[src/rtl/lif_pkg.sv]
// -----------------------------------------------------------------------------
// lif_pkg
// Shared definitions for the time-multiplexed leaky integrate-and-fire (LIF)
// neuron designs: the scheduler FSM state type, the datapath widths and the
// default neuron parameters.
// -----------------------------------------------------------------------------
package lif_pkg;

    // Membrane state, stimulus and refractory counter widths
    localparam int DATA_W = 8;
    localparam int REFR_W = 8;

    // Default neuron behaviour
    localparam int DEF_THRESHOLD     = 200;
    localparam int DEF_DECAY_SHIFT   = 1;
    localparam int DEF_REFRACT_TICKS = 2;

    // Sweep scheduler states
    typedef enum logic [1:0] {
        S_IDLE   = 2'd0,
        S_LOAD   = 2'd1,
        S_UPDATE = 2'd2,
        S_DONE   = 2'd3
    } lif_state_e;

endpackage

[src/rtl/lif_update.sv]
// -----------------------------------------------------------------------------
// lif_update
// Combinational LIF neuron update: leak, stimulus integration and threshold.
//   sum = (state - (state >> DECAY_SHIFT)) + eff_stim   (DATA_W+1 bits)
//   eff_stim is forced to 0 while the neuron is refractory.
// Ports:
//   state      : current membrane state
//   stim       : stimulus register of this neuron
//   refractory : high while the neuron's refractory counter is nonzero
//   fire       : sum reached THRESHOLD
//   next_state : 0 when firing, otherwise sum[DATA_W-1:0]
// -----------------------------------------------------------------------------
module lif_update
    import lif_pkg::*;
#(
    parameter int THRESHOLD   = DEF_THRESHOLD,
    parameter int DECAY_SHIFT = DEF_DECAY_SHIFT
) (
    input  logic [DATA_W-1:0] state,
    input  logic [DATA_W-1:0] stim,
    input  logic              refractory,
    output logic              fire,
    output logic [DATA_W-1:0] next_state
);

    localparam logic [DATA_W:0] THRESH = (DATA_W + 1)'(THRESHOLD);

    // Leak never underflows: the shifted term is at most the state itself.
    function automatic logic [DATA_W-1:0] leak(input logic [DATA_W-1:0] s);
        return s - (s >> DECAY_SHIFT);
    endfunction

    logic [DATA_W-1:0] eff_stim;
    logic [DATA_W:0]   sum;

    always_comb begin
        eff_stim   = refractory ? '0 : stim;
        sum        = {1'b0, leak(state)} + {1'b0, eff_stim};
        fire       = (sum >= THRESH);
        next_state = fire ? '0 : sum[DATA_W-1:0];
    end

endmodule

[src/rtl/lif_scheduler.sv]
// -----------------------------------------------------------------------------
// lif_scheduler
// N_NEURONS virtual LIF neurons sharing one lif_update datapath. Each tick
// starts a sweep: every neuron gets one LOAD cycle (read its state, stimulus
// and refractory counter) and one UPDATE cycle (write back), then DONE
// publishes all spike bits at once. Sweep length: 2*N_NEURONS+1 cycles.
// Ports:
//   clk, rst        : clock, synchronous active-high reset
//   tick            : request one sweep (one pending request is queued while
//                     busy; a further one sets the sticky overrun flag)
//   cfg_valid/ready : write cfg_data into the stimulus of neuron cfg_addr
//                     (ready only in IDLE)
//   sel, state_out  : registered readback of the membrane state of neuron sel
//   spike_vec       : spike bits of the last completed sweep
//   busy, done      : sweep in progress / one-cycle end-of-sweep pulse
//   overrun         : sticky, a tick was dropped
// -----------------------------------------------------------------------------
module lif_scheduler
    import lif_pkg::*;
#(
    parameter int N_NEURONS     = 4,
    parameter int THRESHOLD     = DEF_THRESHOLD,
    parameter int DECAY_SHIFT   = DEF_DECAY_SHIFT,
    parameter int REFRACT_TICKS = DEF_REFRACT_TICKS
) (
    input  logic                 clk,
    input  logic                 rst,
    input  logic                 tick,
    input  logic                 cfg_valid,
    output logic                 cfg_ready,
    input  logic [1:0]           cfg_addr,
    input  logic [7:0]           cfg_data,
    input  logic [1:0]           sel,
    output logic [7:0]           state_out,
    output logic [N_NEURONS-1:0] spike_vec,
    output logic                 busy,
    output logic                 done,
    output logic                 overrun
);

    localparam int                IDX_W     = (N_NEURONS > 1) ? $clog2(N_NEURONS) : 1;
    localparam logic [IDX_W-1:0]  LAST_IDX  = IDX_W'(N_NEURONS - 1);
    localparam logic [REFR_W-1:0] REFR_LOAD = REFR_W'(REFRACT_TICKS);

    lif_state_e       fsm_q, fsm_d;
    logic [IDX_W-1:0] idx_q;
    logic             pending_q, pending_d;
    logic             overrun_q;
    logic             ovr_set;
    logic             load_en, upd_en, cfg_we;

    logic [DATA_W-1:0]    state_mem [N_NEURONS];
    logic [DATA_W-1:0]    stim_mem  [N_NEURONS];
    logic [REFR_W-1:0]    refr_mem  [N_NEURONS];
    logic [N_NEURONS-1:0] spike_acc;

    logic [DATA_W-1:0] state_p0, stim_p0;
    logic [REFR_W-1:0] refr_p0;
    logic              upd_fire;
    logic [DATA_W-1:0] upd_state;

    logic [IDX_W-1:0] cfg_idx, sel_idx;

    assign cfg_idx = IDX_W'(cfg_addr);
    assign sel_idx = IDX_W'(sel);
    assign overrun = overrun_q;

    // Control registers
    always_ff @(posedge clk) begin
        if (rst) begin
            fsm_q     <= S_IDLE;
            idx_q     <= '0;
            pending_q <= 1'b0;
            overrun_q <= 1'b0;
        end else begin
            fsm_q     <= fsm_d;
            pending_q <= pending_d;
            if (ovr_set) overrun_q <= 1'b1;
            if (upd_en) idx_q <= (idx_q == LAST_IDX) ? '0 : idx_q + IDX_W'(1);
        end
    end

    always_comb begin
        fsm_d     = fsm_q;
        pending_d = pending_q;
        ovr_set   = 1'b0;
        cfg_ready = 1'b0;
        cfg_we    = 1'b0;
        busy      = 1'b1;
        done      = 1'b0;
        load_en   = 1'b0;
        upd_en    = 1'b0;
        case (fsm_q)
            S_IDLE: begin
                busy      = 1'b0;
                cfg_ready = 1'b1;
                cfg_we    = cfg_valid;
                if (tick || pending_q) begin
                    fsm_d     = S_LOAD;
                    pending_d = 1'b0;
                end
            end
            S_LOAD: begin
                load_en = 1'b1;
                fsm_d   = S_UPDATE;
            end
            S_UPDATE: begin
                upd_en = 1'b1;
                fsm_d  = (idx_q == LAST_IDX) ? S_DONE : S_LOAD;
            end
            S_DONE: begin
                done = 1'b1;
                fsm_d = pending_q ? S_LOAD : S_IDLE;
                // The queued tick is consumed here; a tick arriving now
                // becomes the new queued request.
                pending_d = tick;
            end
            default: fsm_d = S_IDLE;
        endcase
        if (tick && (fsm_q == S_LOAD || fsm_q == S_UPDATE)) begin
            if (pending_q) ovr_set   = 1'b1;
            else           pending_d = 1'b1;
        end
    end

    // Stage p0: operands of the neuron under update, captured in LOAD
    always_ff @(posedge clk) begin
        if (load_en) begin
            state_p0 <= state_mem[idx_q];
            stim_p0  <= stim_mem[idx_q];
            refr_p0  <= refr_mem[idx_q];
        end
    end

    lif_update #(
        .THRESHOLD   (THRESHOLD),
        .DECAY_SHIFT (DECAY_SHIFT)
    ) u_update (
        .state      (state_p0),
        .stim       (stim_p0),
        .refractory (refr_p0 != '0),
        .fire       (upd_fire),
        .next_state (upd_state)
    );

    // Stage p1: write-back in UPDATE, spike publish in DONE, readback
    always_ff @(posedge clk) begin
        if (rst) begin
            for (int i = 0; i < N_NEURONS; i++) begin
                state_mem[i] <= '0;
                stim_mem[i]  <= '0;
                refr_mem[i]  <= '0;
            end
            spike_acc <= '0;
            spike_vec <= '0;
            state_out <= '0;
        end else begin
            if (cfg_we && (32'(cfg_addr) < N_NEURONS)) stim_mem[cfg_idx] <= cfg_data;
            if (upd_en) begin
                state_mem[idx_q] <= upd_state;
                spike_acc[idx_q] <= upd_fire;
                if (upd_fire)            refr_mem[idx_q] <= REFR_LOAD;
                else if (refr_p0 != '0)  refr_mem[idx_q] <= refr_p0 - REFR_W'(1);
            end
            if (done) spike_vec <= spike_acc;
            state_out <= (32'(sel) < N_NEURONS) ? state_mem[sel_idx] : '0;
        end
    end

endmodule

[config.mk]
export PLATFORM = asap7
export DESIGN_NAME = lif_scheduler
export DESIGN_NICKNAME = d
export VERILOG_FILES = /design/src/rtl/lif_pkg.sv /design/src/rtl/lif_update.sv /design/src/rtl/lif_scheduler.sv
export SDC_FILE = /design/constraint.sdc
export NUM_CORES = 1
export LEC_CHECK = 0
export ABC_AREA = 1
export BUFFER_PORTS_ARGS = -buffer_cell BUFx4_ASAP7_75t_R
export CAP_MARGIN = 40
export CORE_MARGIN = 1.5
export CORE_UTILIZATION = 48
export CORNER = TC
export DETAILED_ROUTE_END_ITERATION = 10
export PLACE_DENSITY = 0.69
export SYNTH_ARGS = -nofsm -noshare
export SYNTH_HDL_FRONTEND = slang
export SYNTH_SLANG_ARGS = --single-unit
[constraint.sdc]
# times in ps, capacitances in fF
create_clock -name clk -period 440 [get_ports clk]
set_clock_uncertainty 20 [all_clocks]
set_input_delay 44 -clock clk [delete_from_list [all_inputs] [get_ports clk]]
set_output_delay 44 -clock clk [all_outputs]
set_load 0.5 [all_outputs]
==> impl_metrics.tcl, run 1 <==
set metrics [dict create \
    status "finished, violations left" \
    violations "negative setup slack" \
    synth-seq-area-share 0.3795 \
    criticalPathCategory "flip-flop to flip-flop" \
    synth_ff_type "DFFHQNx1" \
    dp_hpwl_um 1692 \
    cts.sinks 142 \
    arrival_ps 511 \
    finalMaxSlewViolations 0 \
    setup_violations 67 \
    grt_remaining_overflow 0 \
    cts_buffers 17 \
    grt_usage 0.08507 \
    gp_congestion 0.5790 \
    placementRows 55 \
    crit_slowest_cell "DFFHQNx1" \
    coreArea_um2 222.9 \
    insertion_delay_ps 84 \
    drive_above_1_share 0.3102 \
    die_y_um 18.08 \
    drt_wl_total_um 2245 \
    syn_area_um2 109.1 \
    grt_max_degree 34 \
    yosysUniqueCellTypes 38 \
    maxCapViolations 0 \
    rsz0062_at_grt "yes" \
    layout_min_cycle_time_ps 467.9 \
    die_area_um2 326.7 \
    fin_area_um2 130.7 \
    diodes 0 \
    layout.cells.non_filler 1090 \
    end_kind "flip-flop" \
    period_share 1.063 \
    die_x_um 18.08 \
    fin_nets 986 \
    htree_levels 4 \
    fin_tns_setup_ps -1248 \
    start_util 0.4894 \
    cts_root_buf "BUFx4" \
    cts_tree "done" \
    grt_pass1_vias 6973 \
    boundaryPins 32 \
    postLayoutSetupSlackWorst_ps -27.88 \
    p_per_area_nw_per_um2 9177 \
    hp-class "input pin to flip-flop" \
    yosys_warnings 1 \
    drt_drc_violations_left 0 \
    synth_fp_nets 856 \
    cts_buffer_depth 2 \
    hold_violations 0 \
    synth.ff_latch_count 142 \
    cp-start-kind "flip-flop" \
    syn_inst 839 \
    ant_nets 0 \
    area_growth_pct 19.76 \
    tightest_slew_ps 181.0 \
    final_util 0.5861 \
    required_ps 483 \
    avgViaCountPerCell 7.062 \
    synthArstFlopShare 0 \
    numPortBuffers 31 \
    ir_worst_vdd_mv 3.243 \
    crit_chain "NAND2x1, NOR2x1, NAND3x2, NOR3x1, FAx1, INVx1, NAND2x1, AOI21x1, NAND2x1, OAI21x1, BUFx3, AOI21x1, INVx1, AOI21x1, BUFx3, NAND2x2, BUFx6f, OAI22x1" \
    vias 7698 \
    placed_cell_area_um2 120.8 \
    drt_first_iter_violations 118 \
    dp.cells 1024 \
    min_path_cells 4 \
    hold_ws_ps 4.953 \
    p_leak_nw 123.8 \
    fmaxAchievable_ghz 2.137 \
    r2r_cells 18 \
    wl_per_cell_um 2.060 \
    slew-limit-headroom 0.4345 \
    syn_avg_cell_area_um2 0.1300 \
    critPathMaxFanout 4 \
    dr.pass1.iters 4 \
    cp_slowest_stage_delay_ps 60 \
    path_clk_slew_ps 16 \
    grt_first_pass_wirelength_um 3551 \
]
## metrics by stage
stage          worst slack, ps  power [mW]
4_1_cts                 -25.60       1.200
3_5_place_dp            -39.16      0.7949
6_report                -27.88       1.199
3_3_place_gp            -34.65      0.7939
2_1_floorplan           -71.72      0.6878
5_1_grt                 -51.16       1.230
## Yosys cell counts, types with 8 or more instances
cell      count  share of area
DFFHQNx1    142           0.38
NAND2x1      59          0.047
OAI22x1      32          0.043
INVx1       138          0.055
NAND3x1      12          0.018
AND3x1       21          0.017
NOR2x1       57          0.046
NAND2x2       9          0.012
OA21x2       26          0.024
AOI21x1      40          0.043
AND2x2       22          0.018
AO21x1       65          0.052
XOR2x2       15          0.022
BUFx2        36          0.024
AO22x1       43          0.052
OA22x2       12          0.016
OAI21x1      51          0.055
AO221x1      11          0.015
AOI22x1       8          0.011
## cell families (layout without fill, tap and decap cells)
group | count (synthesis) | in the layout | share of synthesized area
compound gates | 292 | 292 | 0.3158
simple gates | 199 | 199 | 0.1843
buf+inv | 184 | 325 | 0.08767
flops | 142 | 142 | 0.3795
xor+xnor | 21 | 21 | 0.03087
fa+ha+maj | 1 | 1 | 0.001871
## state kept, by name, indices dropped and copies added (netlist names)
name / count
stim_mem: 32
overrun: 1
fsm_q: 2
refr_p0: 8
state_mem: 32
stim_p0: 8
spike_acc: 4
refr_mem: 32
state_p0: 8
idx_q: 2
spike_vec: 4
state_out: 8
pending_q: 1
## worst max-delay path: cells and delay by family (launching register included)
kind / cells / cell delay (ps)
buffers and inverters: 5 / 105
adder cells (fa/ha/maj): 1 / 26
AO/OA/AOI/OAI: 5 / 90
AND/OR/NAND/NOR: 7 / 140
flip-flops: 1 / 60
## final cells by class
type                            count  area [um2]
Clock buffer                       24       5.059
Inverter                          142       6.342
Tap cell                          110       3.208
Sequential cell                   142       41.45
Multi-Input combinational cell    513       59.46
Clock inverter                      6      0.5103
Fill cell                        1122       92.26
Timing Repair Buffer              153       14.64
## layer usage
metal	up-vias	wire length, um	GRT usage
M6	0	0	0
M1	3064	-	-
M2	4196	878	0.1964
M7	-	0	0
M5	2	32	0.01658
M4	50	197	0.02185
M3	386	1136	0.1768
## where the power goes
group          switching [mW]  internal [mW]  total (mW)  leakage, nW
Clock                   0.151          0.246       0.397         8.18
Combinational           0.190          0.175       0.365         84.0
Sequential             0.0185          0.419       0.438         31.6
## worst paths after layout
check / to / startpoint / slack [ps]
setup / recovery: state_mem[1][5]$_SDFFCE_PN0P_ / refr_p0[6]$_DFFE_PP_ / -28
hold / removal: state_out[4]$_SDFF_PP0_ / sel[0] / 5
setup reg to reg: state_mem[1][5]$_SDFFCE_PN0P_ / refr_p0[6]$_DFFE_PP_ / -28
hold reg to reg: refr_mem[2][0]$_SDFFCE_PN0P_ / refr_mem[2][0]$_SDFFCE_PN0P_ / 31
## what timing repair did
| item | CTS | global route |
|---|---|---|
| setup buffers | 9 | 7 |
| setup endpoints to repair | 64 | 68 |
| gates resized for setup | 12 | 5 |
| hold endpoints to repair | 43 | 0 |
| pin swaps | 27 | 20 |
| hold buffers | 21 | 0 |
## cell usage in the layout, fill, tap and decap left out, types with 3 or more instances in the layout
cell type	instances
DFFHQNx1	139
INVx1	137
BUFx3	83
AO21x1	65
NOR2x1	57
NAND2x1	52
OAI21x1	51
AO22x1	43
AOI21x1	40
OAI22x1	32
BUFx4	32
OA21x2	26
BUFx2	23
AND2x2	22
AND3x1	21
BUFx10	17
BUFx6f	17
NAND2x2	16
XOR2x2	15
OA22x2	12
AO221x1	11
NAND3x2	9
AOI22x1	8
XNOR2x2	6
NOR3x1	6
NAND3x1	5
INVx3	5
INVx2	3
OR3x1	3
AND4x2	3
BUFx24	3
DFFHQNx2	3
Note: power is estimated with default switching activity, not from simulation.
==> run 2: changes to the inputs <==
--- a/config.mk
+++ b/config.mk
@@ -5,7 +5,6 @@
 export SDC_FILE = /design/constraint.sdc
 export NUM_CORES = 1
 export LEC_CHECK = 0
-export ABC_AREA = 1
 export BUFFER_PORTS_ARGS = -buffer_cell BUFx4_ASAP7_75t_R
 export CAP_MARGIN = 40
 export CORE_MARGIN = 1.5
==> run 2 against run 1 <==
  * The run still ends with negative setup slack unresolved
  * Sequential share of layout area increased by 1.7 points
  * First-iteration DRC count increased by 75%
  * Largest cell class unchanged
  * Power increased by 4.7%
  * Synthesized cell count decreased by 3.7%
  * Utilization is 3.0 points lower
  * Final cell count shrank 8.1%
  * Critical endpoint is now refr_mem[3][1]$_DFFE_PP_
  * Count of clock-buffer cells in the layout did not move
==> impl_metrics.tcl, run 2 <==
set metrics [dict create \
    status "finished, violations left" \
    violations "negative setup slack" \
    synth.area.top_cells "DFFHQNx1, AO21x1, AND2x2, OA21x2, OA211x2" \
    drt_drc_violations_left 0 \
    fin_nets 897 \
    p_leak_nw 120.2 \
    yosysTopAreaCellShare 0.3816 \
    grt_usage 0.08966 \
    top_regs "refr_mem (32), state_mem (32), stim_mem (32)" \
    drive_above_1_share 0.4226 \
    ant_nets 0 \
    synth-seq-area-share 0.3816 \
    setup_violations 68 \
    arrival_ps 531 \
    yosys_warnings 1 \
    htree_levels 4 \
    placed_cell_area_um2 115.6 \
    synth.ff_latch_count 142 \
    grt_remaining_overflow 0 \
    die_x_um 18.04 \
    end_kind "flip-flop" \
    p_int_uw 880.0 \
    cts_root_buf "BUFx4" \
    grt_first_pass_wirelength_um 3746 \
    synth_fp_nets 825 \
    numPortBuffers 31 \
    syn_inst 808 \
    cts_buffers 17 \
    avgViaCountPerCell 7.840 \
    critPathMaxFanout 8 \
    cts_buffer_depth 2 \
    final_cell_mix "DFFHQNx1, AO21x1, AND2x2, INVx1, BUFx3" \
    slew-limit-headroom 0.4516 \
    power.share.switching 0.2987 \
    drt_first_iter_violations 206 \
    gp_congestion 0.5766 \
    cts_tree "done" \
    cp-start-kind "flip-flop" \
    finalMaxSlewViolations 0 \
    seq_power_share 0.374 \
    comb_power_share 0.287 \
    pwr-share-clk 0.339 \
    fin_area_um2 124.0 \
    min-delay-start "cfg_data[6]" \
    grt_pass1_vias 7312 \
    path_clk_slew_ps 17 \
    diodes 0 \
    insertion_delay_ps 87 \
    synth_ff_type "DFFHQNx1" \
    wl_per_cell_um 2.367 \
    r2r-start "refr_p0[6]$_DFFE_PP_" \
    die_y_um 18.04 \
    cts.sinks 142 \
    dr.pass1.iters 4 \
    p_total_mw 1.255 \
    fmaxAchievable_ghz 2.080 \
    grt_max_degree 34 \
    boundaryPins 32 \
    hold_violations 0 \
    required_ps 490 \
    drt_wl_total_um 2372 \
    placementRows 55 \
    postLayoutSetupSlackWorst_ps -40.85 \
    r2r_cells 15 \
    crit_start "refr_p0[6]$_DFFE_PP_" \
    holdPathEnd "stim_mem[0][6]$_SDFFCE_PN0P_" \
    coreArea_um2 222.9 \
    yosys.area.top_type "DFFHQNx1" \
    layout_min_cycle_time_ps 480.9 \
    rsz0062_at_grt "yes" \
    final_util 0.5562 \
    synth_common_cells "DFFHQNx1, AO21x1, AND2x2" \
    syn_area_um2 108.5 \
    min_path_cells 4 \
    fin_tns_setup_ps -2199 \
    start_util 0.4868 \
    layout_commonest_cell "DFFHQNx1" \
    p_sw_uw 374.8 \
    hold_ws_ps 7.158 \
    dp_hpwl_um 1702 \
    tightest_slew_ps 175.5 \
    synthArstFlopShare 0 \
    vias 7856 \
    rrSetupSlack_ps -41 \
    period_share 1.093 \
    synth.most_common_cell "DFFHQNx1" \
    yosysUniqueCellTypes 44 \
    syn_avg_cell_area_um2 0.1343 \
    die_area_um2 325.3 \
    maxCapViolations 0 \
    hp-class "input pin to flip-flop" \
    area_growth_pct 14.25 \
    criticalPathCategory "flip-flop to flip-flop" \
    p_per_area_nw_per_um2 10120 \
    n_fill_cell 1094 \
    worstReg2RegEnd "refr_mem[3][1]$_DFFE_PP_" \
    ir_worst_vdd_mv 4.182 \
]
run 2: cell types whose count changed in the layout (fill, tap and decap cells not counted), sizes merged, moves of 23 or more:
cell / delta
AND2: +43
OA211: +38
AO22: -42
AND4: +25
OA222: +23
BUF: -38
INV: -81
run 2: final cells by class:
class	instances	area, um2	area share
clock inverters	7	0.9185	0.007408
well taps	110	3.208	0.02587
inverters	61	2.668	0.02152
repair buffers	115	10.67	0.08608
clock buffers	24	5.278	0.04257
multi-input cells	543	59.84	0.4826
flip-flops and latches	142	41.41	0.3340
run 2: cell families (layout without fill, tap and decap cells):
family	count (synthesis)	count (layout)	synth area share
fa+ha+maj	2	2	0.003090
buf+inv	123	207	0.07322
compound gates	287	287	0.3124
simple gates	231	231	0.1956
flops	142	142	0.3816
xor+xnor	23	23	0.03413
run 2: worst max-delay path by stage:
stage	endpoint	cells past startpoint	slack (ps)
5_1_grt	refr_mem[3][1]$_DFFE_PP_	15	-53
6_report	refr_mem[3][1]$_DFFE_PP_	15	-41
3_5_place_dp	refr_mem[1][5]$_SDFFCE_PN0P_	15	-41
3_3_place_gp	refr_mem[2][4]$_SDFFCE_PN0P_	15	-32
4_1_cts	refr_mem[3][1]$_DFFE_PP_	15	-38
2_1_floorplan	refr_mem[3][1]$_DFFE_PP_	17	-74
run 2: power groups by stage:
| stage | registers, mW | logic [mW] | clock network, mW |
|---|---|---|---|
| 2_1_floorplan | 0.478 | 0.274 | 0 |
| 3_3_place_gp | 0.481 | 0.349 | 0 |
| 3_5_place_dp | 0.482 | 0.353 | 0 |
| 4_1_cts | 0.469 | 0.359 | 0.427 |
| 5_1_grt | 0.471 | 0.375 | 0.439 |
| 6_report | 0.469 | 0.361 | 0.425 |
run 2: repair_timing:
item	CTS	global route
hold buffers	20	1
setup endpoints to repair	68	68
cloned	0	0
pin swaps	50	20
gates resized for setup	5	1
setup buffers	3	1
endpoints found under the hold margin	37	1
run 2: worst max-delay path, stage by stage (launching register included):
cell	delay, ps
DFFHQNx1	55
AND4x2	43
NAND2x2	15
NOR2x2	13
AND2x4	21
FAx1	23
BUFx3	28
AO221x1	28
AO21x2	29
AND3x2	24
OR3x1	35
AOI22x1	21
AO21x2	30
BUFx6f	23
OA211x2	28
OA31x2	27
run 2: through the flow:
stage          setup slack (ps)  instances
2_1_floorplan            -74.37        808
3_3_place_gp             -31.77        946
3_5_place_dp             -41.21        947
4_1_cts                  -37.63       1000
5_1_grt                  -52.77       1002
6_report                 -40.85       1002
run 2: routing by layer:
layer,track usage,wire length [um],vias up
M1,-,-,3020
M2,0.2005,882,4337
M3,0.1895,1221,456
M4,0.02833,236,43
M5,0.01559,31,0
M6,0,0,0
M7,0,0,-
